File: src/rtl/temporizador_pkg.sv
// -----------------------------------------------------------------------------
// temporizador_pkg
//   Definitions shared by the millisecond timers and the tick generator that
//   feeds them.
//
//   LARGURA_PADRAO : default width of the duration/remaining counters (ms)
//   TICKS_POR_MS   : clk cycles per 1 ms at 50 MHz (used by the generator)
//   estado_t       : timer state, 2-bit encoding
// -----------------------------------------------------------------------------
package temporizador_pkg;

    localparam int LARGURA_PADRAO = 16;
    localparam int TICKS_POR_MS   = 50000;

    typedef enum logic [1:0] {
        OCIOSO   = 2'd0,
        CONTANDO = 2'd1,
        PAUSADO  = 2'd2
    } estado_t;

endpackage : temporizador_pkg

File: src/rtl/temporizador_ms.sv
// -----------------------------------------------------------------------------
// temporizador_ms
//   Loadable millisecond countdown timer. Counts the external 1 ms strobe down
//   from a programmed duration and raises a 1-cycle pulse on expiry. Supports
//   start/restart, pause/resume toggle and cancel.
//
//   Optional build macro TEMPORIZADOR_AUTO_RELOAD_EN: periodic mode. On the
//   terminal tick the duration input is re-sampled and counting continues
//   (or stops if the new duration is 0). Without it the timer is one-shot.
//
// Ports
//   clk          in   system clock (50 MHz)
//   rst          in   synchronous reset, active-high
//   tick_1ms     in   1-cycle strobe per ms from the shared tick generator
//   iniciar      in   1-cycle: load duracao_ms and start (also restarts)
//   pausar       in   1-cycle: toggle counting <-> paused
//   cancelar     in   1-cycle: abort, no end pulse
//   duracao_ms   in   duration in ms, sampled on iniciar / auto-reload
//   restante_ms  out  remaining ms (registered)
//   ocupado      out  1 while counting or paused
//   pausado      out  1 while paused
//   fim          out  1-cycle expiry pulse
//
// Per-cycle command priority: cancelar > iniciar > pausar > tick_1ms.
// -----------------------------------------------------------------------------
module temporizador_ms
    import temporizador_pkg::*;
#(
    parameter int LARGURA = LARGURA_PADRAO
) (
    input  logic               clk,
    input  logic               rst,
    input  logic               tick_1ms,
    input  logic               iniciar,
    input  logic               pausar,
    input  logic               cancelar,
    input  logic [LARGURA-1:0] duracao_ms,
    output logic [LARGURA-1:0] restante_ms,
    output logic               ocupado,
    output logic               pausado,
    output logic               fim
);

    localparam logic [LARGURA-1:0] ZERO = '0;
    localparam logic [LARGURA-1:0] UM   = LARGURA'(1);

    estado_t            estado_q,   estado_d;
    logic [LARGURA-1:0] restante_q, restante_d;
    logic               fim_q,      fim_d;

    logic duracao_nula;
    assign duracao_nula = (duracao_ms == ZERO);

    // -------------------------------------------------------------------------
    // Next-state logic
    // -------------------------------------------------------------------------
    always_comb begin
        estado_d   = estado_q;
        restante_d = restante_q;
        fim_d      = 1'b0;

        unique case (estado_q)
            OCIOSO: begin
                // pausar, cancelar and ticks have no effect while idle
                if (!cancelar && iniciar) begin
                    if (duracao_nula) begin
                        // zero-length timer expires immediately
                        fim_d      = 1'b1;
                        restante_d = ZERO;
                    end else begin
                        restante_d = duracao_ms;
                        estado_d   = CONTANDO;
                    end
                end
            end

            CONTANDO: begin
                if (cancelar) begin
                    estado_d   = OCIOSO;
                    restante_d = ZERO;
                end else if (iniciar) begin
                    // restart; a coincident tick is not counted
                    if (duracao_nula) begin
                        fim_d      = 1'b1;
                        estado_d   = OCIOSO;
                        restante_d = ZERO;
                    end else begin
                        restante_d = duracao_ms;
                    end
                end else if (pausar) begin
                    // a tick in the same cycle is dropped
                    estado_d = PAUSADO;
                end else if (tick_1ms) begin
                    if (restante_q > UM) begin
                        restante_d = restante_q - UM;
                    end else begin
                        // terminal tick; the "<= 1" test also keeps a
                        // hypothetical 0 from wrapping
                        fim_d = 1'b1;
`ifdef TEMPORIZADOR_AUTO_RELOAD_EN
                        if (duracao_nula) begin
                            estado_d   = OCIOSO;
                            restante_d = ZERO;
                        end else begin
                            restante_d = duracao_ms;
                        end
`else
                        estado_d   = OCIOSO;
                        restante_d = ZERO;
`endif
                    end
                end
            end

            PAUSADO: begin
                // ticks ignored, remaining time frozen
                if (cancelar) begin
                    estado_d   = OCIOSO;
                    restante_d = ZERO;
                end else if (iniciar) begin
                    if (duracao_nula) begin
                        fim_d      = 1'b1;
                        estado_d   = OCIOSO;
                        restante_d = ZERO;
                    end else begin
                        restante_d = duracao_ms;
                        estado_d   = CONTANDO;
                    end
                end else if (pausar) begin
                    estado_d = CONTANDO;
                end
            end

            default: begin
                estado_d   = OCIOSO;
                restante_d = ZERO;
            end
        endcase
    end

    // -------------------------------------------------------------------------
    // State registers (reset aborts silently: no fim)
    // -------------------------------------------------------------------------
    always_ff @(posedge clk) begin
        if (rst) begin
            estado_q   <= OCIOSO;
            restante_q <= ZERO;
            fim_q      <= 1'b0;
        end else begin
            estado_q   <= estado_d;
            restante_q <= restante_d;
            fim_q      <= fim_d;
        end
    end

    assign restante_ms = restante_q;
    assign fim         = fim_q;
    assign ocupado     = (estado_q != OCIOSO);
    assign pausado     = (estado_q == PAUSADO);

endmodule : temporizador_ms

File: config.mk
export PLATFORM = ihp-sg13g2
export DESIGN_NAME = temporizador_ms
export DESIGN_NICKNAME = d
export VERILOG_FILES = /design/src/rtl/temporizador_pkg.sv /design/src/rtl/temporizador_ms.sv
export SDC_FILE = /design/constraint.sdc
export NUM_CORES = 1
export LEC_CHECK = 0
export ABC_AREA = 1
export BUFFER_PORTS_ARGS = -buffer_cell sg13g2_buf_2
export CAP_MARGIN = 20
export CELL_PAD_IN_SITES_DETAIL_PLACEMENT = 1
export CELL_PAD_IN_SITES_GLOBAL_PLACEMENT = 1
export CORE_MARGIN = 20
export CORE_UTILIZATION = 34
export DETAILED_ROUTE_END_ITERATION = 8
export HOLD_SLACK_MARGIN = 0.06
export PLACE_DENSITY_LB_ADDON = 0.1
export SYNTH_ARGS = -nofsm -noshare
export SYNTH_HDL_FRONTEND = slang
export SYNTH_SLANG_ARGS = --single-unit
File: constraint.sdc
create_clock -name clk -period 1.2 [get_ports clk]
set_input_delay 0.24 -clock clk [delete_from_list [all_inputs] [get_ports clk]]
set_output_delay 0.24 -clock clk [all_outputs]
set_load 0.05 [all_outputs]
==> out/metrics.yaml, run 1 <==
clock_tree:
  clk_latency_ns: 0.20
  clockRootBuffer: "buf_4"
  htree_levels: 2
  cts.clk_slew.worst_paths_ns: 0.05
  cts_hold_buf: 0
  cts_tree: "built"
  cts.sinks: 19
  cts.path.max_buffers: 2
  cts_buffers: 5
yosys:
  avgSynthCellArea_um2: 12.83
  ys.flop_type: "dfrbpq_1"
  synth-warning-count: 1
  synth-seq-cells: 19
  synthTopCellsByCount: "a21oi_1 (28), nand2_1 (25), o21ai_1 (22)"
  yosysMostFrequentCell: "a21oi_1"
  yosys.area.top_type_share_pct: 38.17
  synth.distinct_cells: 27
  yosysTopAreaCell: "dfrbpq_1"
  synth.cell_area_um2: 2439
  ys_seq_area_share_pct: 38.17
  ys_top_cells_by_area: "dfrbpq_1 (38%), a21oi_1 (10%), o21ai_1 (8.2%)"
  synth_cells: 190
timing:
  worst_pin_slew_ns: 0.2400
  setup_ws_ns: 0.04214
  timing.hold.ws_ns: 0.1944
  drv_fanout: 0
  rsz0062_at_grt: "true"
  max_slew_margin_pct: 90.43
  finClkSkew_ns: 0.006287
  setup_viol: 0
  min_period_over_period_pct: 96.49
  fmax_mhz: 863.7
  finalMaxSlewViolations: 0
  min_period_ns: 1.158
  hold_viol: 0
floorplan:
  nWellTaps: 0
  die_w_um: 124.7
  initial_core_util_pct: 36.36
  row_count: 21
  num_io_pins: 41
  dieArea_um2: 15550
  core_um2: 6706
  die_h_um: 124.7
routing:
  drtIter0Drc: 56
  antenna_left: 0
  firstDrtPassIters: 4
  vias_per_cell: 5.301
  vias: 1585
  drc: 0
  wire_per_inst_um: 23.94
  drt_wl_total_um: 7157
worst_setup_path:
  path_max_fanout: 4
  startpoint_type: "register"
  criticalPathCategory: "register to register"
  end_kind: "register"
  cp.required_ns: 1.27
  arrival_ns: 1.23
layout:
  num_antenna_cells: 0
  final_nets: 320
  final_area_um2: 3433
  syn2layout_area_growth_pct: 40.77
  fin_util_pct: 51.19
  drive_gt1_share_pct: 26.76
power:
  leakagePower_nw: 187.2
  finalPower_w: 0.002096
  powerDensity_nw_per_um2: 610.4
  vdd_drop_max_mv: 8.241
place:
  placed_area_um2: 3211
  place_hpwl_um: 5794
  io_buffers: 40
  post-place-ws_ns: -0.04919
  place_congestion: 0.5050
global_routing:
  antenna_found_initial: 0
  track_usage_pct: 6.459
  grt_max_degree: 9
  overflow: 0
  grt_pass1_wl_um: 11260
  grt_pass1_vias: 1723
job:
  maxCapViolCount: 0
min_path:
  hp-class: "input port to register"
outcome:
  status: "completed"
[per-stage QoR]
step                instances  TNS [ns]
floorplan                 208         0
global placement          282  -0.04512
detailed placement        282   -0.3716
CTS                       294         0
global route              299   -0.1274
finish                    299         0
[timing repair]
action,CTS,global route
pin swaps,5,12
gates resized for setup,2,14
setup buffers,4,6
endpoints found under the setup margin,1,18
[state kept, by name (all words and copies together) (netlist names)]
signal	cells
estado_q	2
restante_ms	16
fim	1
[area by class of cell]
type                    count  area, um2
flip-flops and latches     19      941.7
tie cells                  19      137.9
repair buffers             89      782.0
clock buffers               7      87.09
fillers                   537       3273
inverters                  18      105.2
multi-input cells         146       1374
clock inverters             1      5.443
[cells by family after synthesis]
logic type	share of synthesized area, %
AOI/OAI and AO/OA	24.11
xor gates and xnor gates	2.381
buffers and inverters	6.622
DFF	38.17
other	0.2976
and+or+nand+nor	28.42
[layout by cell type, fill, tap and decap left out, drive strengths merged, types with 3 or more instances in the layout]
cell    Yosys  routed
o21ai      22      22
and2        3       3
a21oi      28      28
a221oi      5       5
xnor2       4       4
nor2b       3       3
inv        18      19
nand2b     11      11
tiehi       1      19
nor2       24      24
dfrbpq     19      19
nand3       9       9
a21o        4       4
buf         6      96
nand2      27      27
[routing by layer]
layer / routed length [um] / track usage, %
Metal5: 0 / 0
Metal4: 68 / 0
Metal3: 3014 / 9.720
Metal2: 4075 / 17.04
[worst max-delay path: stages (launching register included)]
cell      delay, ns
dfrbpq_2       0.20
nor2_2         0.07
nand2_2        0.07
nor2_2         0.08
nand3_1        0.12
nor3_2         0.18
nand2_2        0.11
nand2b_2       0.04
nand3_1        0.08
a21oi_1        0.09
[worst paths after layout]
kind                                startpoint               to  slack (ns)  cells after the start
worst max-delay path            restante_ms[0]  restante_ms[14]        0.04                      9
worst min-delay path                       rst      estado_q[1]        0.19                      2
worst max register to register  restante_ms[0]  restante_ms[14]        0.04                      9
worst min register to register     estado_q[1]              fim        0.33                      1
[power breakdown]
group | total [W] | internal, W | switching (W)
logic | 0.000747 | 0.000278 | 0.000469
clock network | 0.000346 | 0.000175 | 0.000171
registers | 0.00100 | 0.000964 | 0.0000377
total | 0.00210 | 0.00142 | 0.000678
No activity file was read; power rests on OpenSTA's default activity.
==> inputs of run 2 (changes only) <==
==> constraint.sdc (replaced) <==
create_clock -name clk -period 1 [get_ports clk]
set_input_delay 0.2 -clock clk [delete_from_list [all_inputs] [get_ports clk]]
set_output_delay 0.2 -clock clk [all_outputs]
set_load 0.05 [all_outputs]
==> run 2 against run 1 <==
  * The flow now finishes with violations (setup timing)
  * Final cell count up 15%
  * Wire length up 14%
  * Clock power up 14%
==> out/metrics.yaml, run 2 (same netlist as run 1, synthesis figures left out) <==
timing:
  finalMaxSlewViolations: 0  # unchanged
  max_slew_margin_pct: 91.20  # +0.77 points
  rsz0062_at_grt: "true"
  min_period_ns: 1.230  # +0.07165 ns
  setup_ws_ns: -0.2295  # -0.2717 ns
  hold_viol: 0  # unchanged
  finClkSkew_ns: 0.005373  # -0.0009140 ns
  tns_ns: -2.578  # -2.578 ns
  fmax_mhz: 813.3  # -5.8%
  setup_viol: 19  # +19
  drv_fanout: 0  # unchanged
  min_period_over_period_pct: 123.0  # +26 points
  worst_pin_slew_ns: 0.2207  # -0.01927 ns
  timing.hold.ws_ns: 0.1561  # -0.03832 ns
power:
  leakagePower_nw: 155.5  # -17%
  vdd_drop_max_mv: 7.744  # -6.0%
  pwr-share-clk_pct: 14.5  # -2.0 points
  powerDensity_nw_per_um2: 687.2  # +13%
  p_comb_share_pct: 41.0  # +5.3 points
  switchingPower_w: 0.0008886  # +31%
  p_sw_share_pct: 32.54  # +0.18 points
  intPower_w: 0.001842  # +30%
  pwr-share-seq_pct: 44.5  # -3.3 points
layout:
  drive_gt1_share_pct: 34.78  # +8.0 points
  syn2layout_area_growth_pct: 62.95
  largest_reg_flops: 16  # unchanged
  num_antenna_cells: 0  # unchanged
  final_common_cell: "buf_1"
  fin_cells: 345  # +15%
  final_cell_mix: "buf_1 (78), buf_2 (49), a21oi_1 (26), o21ai_1 (22), tiehi (19)"
  final_nets: 367  # +15%
routing:
  vias_per_cell: 5.122  # -3.4%
  drtIter0Drc: 100  # +79%
  wl_metal4_um: 127  # +87%
  firstDrtPassIters: 4  # unchanged
  drc: 0  # unchanged
  wl_metal2_um: 4844  # +19%
  antenna_left: 0  # unchanged
  wire_per_inst_um: 23.55  # -1.6%
  top_layer_used: "Metal4"
  vias: 1767  # +11%
  dr_wl_metal3_um: 3154  # +4.6%
  drt_wl_total_um: 8126  # +14%
clock_tree:
  cts.path.max_buffers: 2  # unchanged
  cts.sinks: 19  # unchanged
  htree_levels: 2  # unchanged
  cts.clk_slew.worst_paths_ns: 0.05  # about the same
  cts_tree: "built"
  clockRootBuffer: "buf_4"
  cts_buffers: 5  # unchanged
  cts_hold_buf: 0  # unchanged
  clk_latency_ns: 0.20  # about the same
floorplan:
  initial_core_util_pct: 36.36  # unchanged
  num_io_pins: 41  # unchanged
  row_count: 21  # unchanged
  die_h_um: 124.7  # unchanged
  dieArea_um2: 15550  # unchanged
  nWellTaps: 0  # unchanged
  die_w_um: 124.7  # unchanged
  core_um2: 6706  # unchanged
worst_setup_path:
  path_max_fanout: 3  # -1
  startpoint_type: "register"
  criticalPathCategory: "register to register"
  cp.required_ns: 1.06  # -0.21 ns
  end_kind: "register"
  arrival_ns: 1.29  # +0.06 ns
place:
  place_congestion: 0.5005  # -0.89%
  place_inst: 316  # +12%
  place_hpwl_um: 6089  # +5.1%
  io_buffers: 40  # unchanged
global_routing:
  antenna_found_initial: 0  # unchanged
  track_usage_pct: 7.201  # +0.74 points
  grt_max_degree: 9  # unchanged
  grt_pass1_vias: 1899  # +10%
  grt_pass1_wl_um: 12530  # +11%
  overflow: 0  # unchanged
min_path:
  hp-class: "input port to register"
job:
  maxCapViolCount: 0  # unchanged
outcome:
  status: "finished, violations left"
  violations: "setup timing"
run 2: changes by cell type in the layout (fill, tap and decap cells not counted), moves of 8 or more:
cell / previous run / this run
nor2_2: 4 / 12
nor2_1: 20 / 12
dfrbpq_1: 13 / 1
dfrbpq_2: 6 / 18
buf_1: 41 / 78
run 2: metrics by stage:
| step | utilization, % | total power [W] | worst slack (ns) | cell area, um2 |
|---|---|---|---|---|
| 3_5_place_dp | 52.62 | 0.002156 | -0.2010 | 3529 |
| 6_report | 59.25 | 0.002731 | -0.2295 | 3974 |
| 4_1_cts | 56.63 | 0.002624 | -0.1474 | 3798 |
| 3_3_place_gp | 52.62 | 0.002132 | -0.2025 | 3529 |
| 5_1_grt | 59.25 | 0.002874 | -0.3059 | 3974 |
| 2_1_floorplan | - | 0.001772 | -0.1381 | 2645 |
run 2: power groups by stage:
stage / Clock (W) / Combinational, W / Sequential, W
finish: 0.000396 / 0.00112 / 0.00121
global route: 0.000441 / 0.00121 / 0.00122
CTS: 0.000408 / 0.00100 / 0.00121
detailed placement: 0 / 0.000932 / 0.00122
global placement: 0 / 0.000912 / 0.00122
floorplan: 0 / 0.000378 / 0.00139
run 2: final timing paths:
path | slack, ns | cells after the start | endpoint | start
worst max-delay path | -0.23 | 10 | restante_ms[10] | restante_ms[1]
worst min-delay path | 0.16 | 2 | estado_q[1] | rst
worst max register to register | -0.23 | 10 | restante_ms[10] | restante_ms[1]
worst min register to register | 0.40 | 4 | restante_ms[15] | restante_ms[15]
run 2: what timing repair did:
item                       CTS  global route
setup buffers               17            10
pin swaps                   13            25
setup endpoints to repair   20            21
gates resized for setup     16            26
run 2: worst max-delay path, cell delays in order, from the launching register on:
cell	delay (ns)
dfrbpq_2	0.20
nor2_2	0.07
nand2_2	0.07
nor2_2	0.08
nand3_1	0.18
buf_2	0.14
nor2b_2	0.06
buf_2	0.09
buf_1	0.07
o21ai_1	0.06
a21oi_1	0.08
run 2: cell type report:
class / count / area (um2)
Clock buffer: 6 / 79.83
Inverter: 18 / 119.8
Multi-Input combinational cell: 146 / 1433
Clock inverter: 1 / 5.443
Timing Repair Buffer: 136 / 1234
Fill cell: 520 / 2732
Sequential cell: 19 / 963.4
Tie cell: 19 / 137.9
run 2: layer usage:
layer | up-vias | track usage [%]
Metal2 | 797 | 19.21
Metal1 | 950 | -
Metal3 | 20 | 10.47
Metal4 | 0 | 0.2709
Metal5 | - | 0
==> inputs of run 3 (changes only) <==
--- a/config.mk
+++ b/config.mk
@@ -5,11 +5,11 @@
 export SDC_FILE = /design/constraint.sdc
 export NUM_CORES = 1
 export LEC_CHECK = 0
-export ABC_AREA = 1
 export BUFFER_PORTS_ARGS = -buffer_cell sg13g2_buf_2
 export CAP_MARGIN = 20
 export CELL_PAD_IN_SITES_DETAIL_PLACEMENT = 1
 export CELL_PAD_IN_SITES_GLOBAL_PLACEMENT = 1
+export CORE_ASPECT_RATIO = 0.5
 export CORE_MARGIN = 20
 export CORE_UTILIZATION = 34
 export DETAILED_ROUTE_END_ITERATION = 8
==> run 3 against run 2 <==
  * The run still ends with setup timing unresolved
  * Sequential power fell by 7%
  * Clock skew rose by 0.0041 ns
  * Critical path type unchanged
  * Area after synthesis rose by 7.3%
  * Final area rose by 2.1%
  * Register-to-register slack improved by 0.05 ns
  * Final cell count fell by 4.3%
  * Clock power rose by 3%
  * Critical path depth fell by 3
  * Die area rose by 7.7%
  * Global-route usage fell by 0.31 points
  * Largest cell class unchanged
  * Highest routed layer unchanged
==> out/metrics.yaml, run 3 <==
timing:
  hold_viol: 0  # unchanged
  setup_viol: 18  # -1
  max_slew_margin_pct: 91.86  # +0.67 points
  worst_pin_slew_ns: 0.2040  # -0.01669 ns
  setup_ws_ns: -0.1779  # +0.05162 ns
  fmax_mhz: 849.0  # +4.4%
  finalMaxSlewViolations: 0  # unchanged
  drv_fanout: 0  # unchanged
  min_period_ns: 1.178  # -0.05162 ns
  rsz0062_at_grt: "true"
  finClkSkew_ns: 0.009509  # +0.004136 ns
  min_period_over_period_pct: 117.8  # -5.2 points
global_routing:
  overflow: 0  # unchanged
  grt_max_degree: 9  # unchanged
  antenna_found_initial: 0  # unchanged
  grt_pass1_vias: 1973  # +3.9%
  grt_pass1_wl_um: 13120  # +4.7%
  track_usage_pct: 6.889  # -0.31 points
power:
  switchingPower_w: 0.0006402  # -28%
  leakagePower_nw: 172.0  # +11%
  pwr-share-seq_pct: 50.2  # +5.7 points
  p_sw_share_pct: 28.48  # -4.1 points
  p_comb_share_pct: 31.8  # -9.2 points
  pwr-share-clk_pct: 18.1  # +3.6 points
  intPower_w: 0.001608  # -13%
  powerDensity_nw_per_um2: 554.1  # -19%
  vdd_drop_max_mv: 6.218  # -20%
yosys:
  avgSynthCellArea_um2: 13.99  # +9.0%
  synth_mux_area_share_pct: 0.6936  # +0.69 points
  yosys.area_share.xor_xnor_pct: 0  # -2.4 points
  synth_comb_area_leader: "simple AND/OR/NAND/NOR gates"
  ys_seq_area_share_pct: 35.58  # -2.6 points
  synth_compound_area_share_pct: 22.74  # -1.4 points
  yosys.area.top_type_share_pct: 35.58  # -2.6 points
  ys.flop_type: "dfrbpq_1"
  yosysMostFrequentCell: "o21ai_1"
  synthTopCellsByCount: "o21ai_1 (29), dfrbpq_1 (19), nor3_1 (16)"
  synth-warning-count: 1  # unchanged
  synth.distinct_cells: 30  # +11%
  synth-simple-area-share_pct: 32.81  # +4.4 points
  synth.cell_area_um2: 2616  # +7.3%
  ys_top_cells_by_area: "dfrbpq_1 (36%), o21ai_1 (10%), nor3_1 (5.5%)"
  synth-seq-cells: 19  # unchanged
  synth_cells: 187  # -1.6%
  yosysTopAreaCell: "dfrbpq_1"
clock_tree:
  clk_latency_ns: 0.20  # about the same
  cts.clk_slew.worst_paths_ns: 0.05  # about the same
  cts_hold_buf: 0  # unchanged
  cts.path.max_buffers: 2  # unchanged
  cts_buffers: 5  # unchanged
  cts.sinks: 19  # unchanged
  htree_levels: 2  # unchanged
  clockRootBuffer: "buf_4"
  cts_tree: "built"
floorplan:
  die_h_um: 102.0  # -18%
  core_um2: 7022  # +4.7%
  initial_core_util_pct: 37.26  # +0.90 points
  nWellTaps: 0  # unchanged
  row_count: 15  # -29%
  dieArea_um2: 16740  # +7.7%
  num_io_pins: 41  # unchanged
  die_w_um: 164.1  # +32%
routing:
  antenna_left: 0  # unchanged
  wire_per_inst_um: 26.34  # +12%
  drc: 0  # unchanged
  vias_per_cell: 5.758  # +12%
  drtIter0Drc: 138  # +38%
  drt_wl_total_um: 8693  # +7.0%
  vias: 1900  # +7.5%
  firstDrtPassIters: 5  # +1
layout:
  largest_reg_flops: 16  # unchanged
  drive_gt1_share_pct: 36.36  # +1.6 points
  final_nets: 352  # -4.1%
  final_cell_mix: "buf_1 (60), buf_2 (59), o21ai_1 (29), tiehi (19), dfrbpq_2 (17)"
  final_common_cell: "buf_1"
  fin_cells: 330  # -4.3%
  fill_cells: 538  # +3.5%
  syn2layout_area_growth_pct: 55.06
  num_antenna_cells: 0  # unchanged
outcome:
  violations: "setup timing"
  status: "finished, violations left"
min_path:
  hp-class: "input port to register"
worst_setup_path:
  crit_path_max_incr_delay_ns: 0.26  # +0.06 ns
  arrival_ns: 1.25  # -0.04 ns
  criticalPathCategory: "register to register"
  crit_buf_inv: 2  # -1
  cp_cell_sequence: "nor4_2, and4_2, buf_1, buf_8, nor3_2, a22oi_1, o21ai_1"
  path_max_fanout: 5  # +2
  startpoint_type: "register"
  end_kind: "register"
  cp.required_ns: 1.07  # about the same
  slowest_stage: "and4_2"
  cp_top_family: "simple AND/OR/NAND/NOR gates"
place:
  place_hpwl_um: 6672  # +9.6%
  place_inst: 313  # -0.95%
  place_congestion: 0.4913  # -1.8%
  post-place-ws_ns: -0.1952  # +0.005834 ns
  io_buffers: 40  # unchanged
job:
  maxCapViolCount: 0  # unchanged
## run 3: cell types whose count changed in the layout (fill, tap and decap cells not counted), sizes merged, moves of 12 or more
cell | before | now
nand2 | 27 | 4
nor4 | 2 | 14
inv | 19 | 7
nor3 | 2 | 16
a21oi | 28 | 13
nor2b | 3 | 15
nor2 | 24 | 10
## run 3: cell families after synthesis
group / count (synthesis)
buffers and inverters: 20
AND/OR/NAND/NOR: 86
other: 1
multiplexers: 1
flip-flops: 19
AO/OA/AOI/OAI: 60
## run 3: worst reg2reg max path, delay by kind of cell (launching register included)
family          cells  stage delay (ns)
flops               1             0.20
buf+inv             2             0.19
simple gates        3             0.48
compound gates      2             0.18
## run 3: area by class of cell
type | instances | area (um2) | share of cell area, %
Multi-Input combinational cell | 147 | 1609 | 39.67
Timing Repair Buffer | 132 | 1230 | 30.32
Sequential cell | 19 | 961.6 | 23.70
Tie cell | 19 | 137.9 | 3.399
Clock buffer | 6 | 79.83 | 1.968
Inverter | 6 | 32.66 | 0.8050
Clock inverter | 1 | 5.443 | 0.1342
## run 3: path summary, 6_finish.rpt
kind,from,end,slack [ns],cells past startpoint
setup / recovery,restante_ms[4],restante_ms[14],-0.18,7
hold / removal,duracao_ms[15],restante_ms[15],0.20,3
setup reg to reg,restante_ms[4],restante_ms[14],-0.18,7
hold reg to reg,restante_ms[3],restante_ms[3],0.41,3
## run 3: timing repair
action                     CTS  global route
setup buffers                6             7
resized for setup           19            20
pin swaps                   14            10
setup endpoints to repair   19            21
## run 3: per-stage QoR
stage	TNS [ns]	utilization, %	power, W	cell area (um2)	hold slack (ns)
detailed placement	-2.485	51.94	0.001731	3647	0.3847
CTS	-1.692	55.48	0.002203	3896	0.1898
global placement	-2.640	51.94	0.001720	3647	0.3836
finish	-2.338	57.78	0.002248	4057	0.2016
floorplan	-1.325	-	0.001514	2805	0.3140
global route	-3.274	57.78	0.002354	4057	0.1965
## run 3: power by group through the flow
stage	Combinational (W)	Sequential [W]	Clock [W]
6_report	0.000714	0.00113	0.000407
5_1_grt	0.000769	0.00113	0.000456
4_1_cts	0.000663	0.00112	0.000417
3_5_place_dp	0.000594	0.00114	0
3_3_place_gp	0.000586	0.00113	0
2_1_floorplan	0.000298	0.00122	0
## run 3: layer usage
layer	GRT usage, %	share of wire (%)	vias up	wire, um
Metal5	0	0	-	0
Metal4	0	3.1	0	268
Metal3	12.07	47	46	4055
Metal2	15.86	50	883	4369
Metal1	-	-	971	-
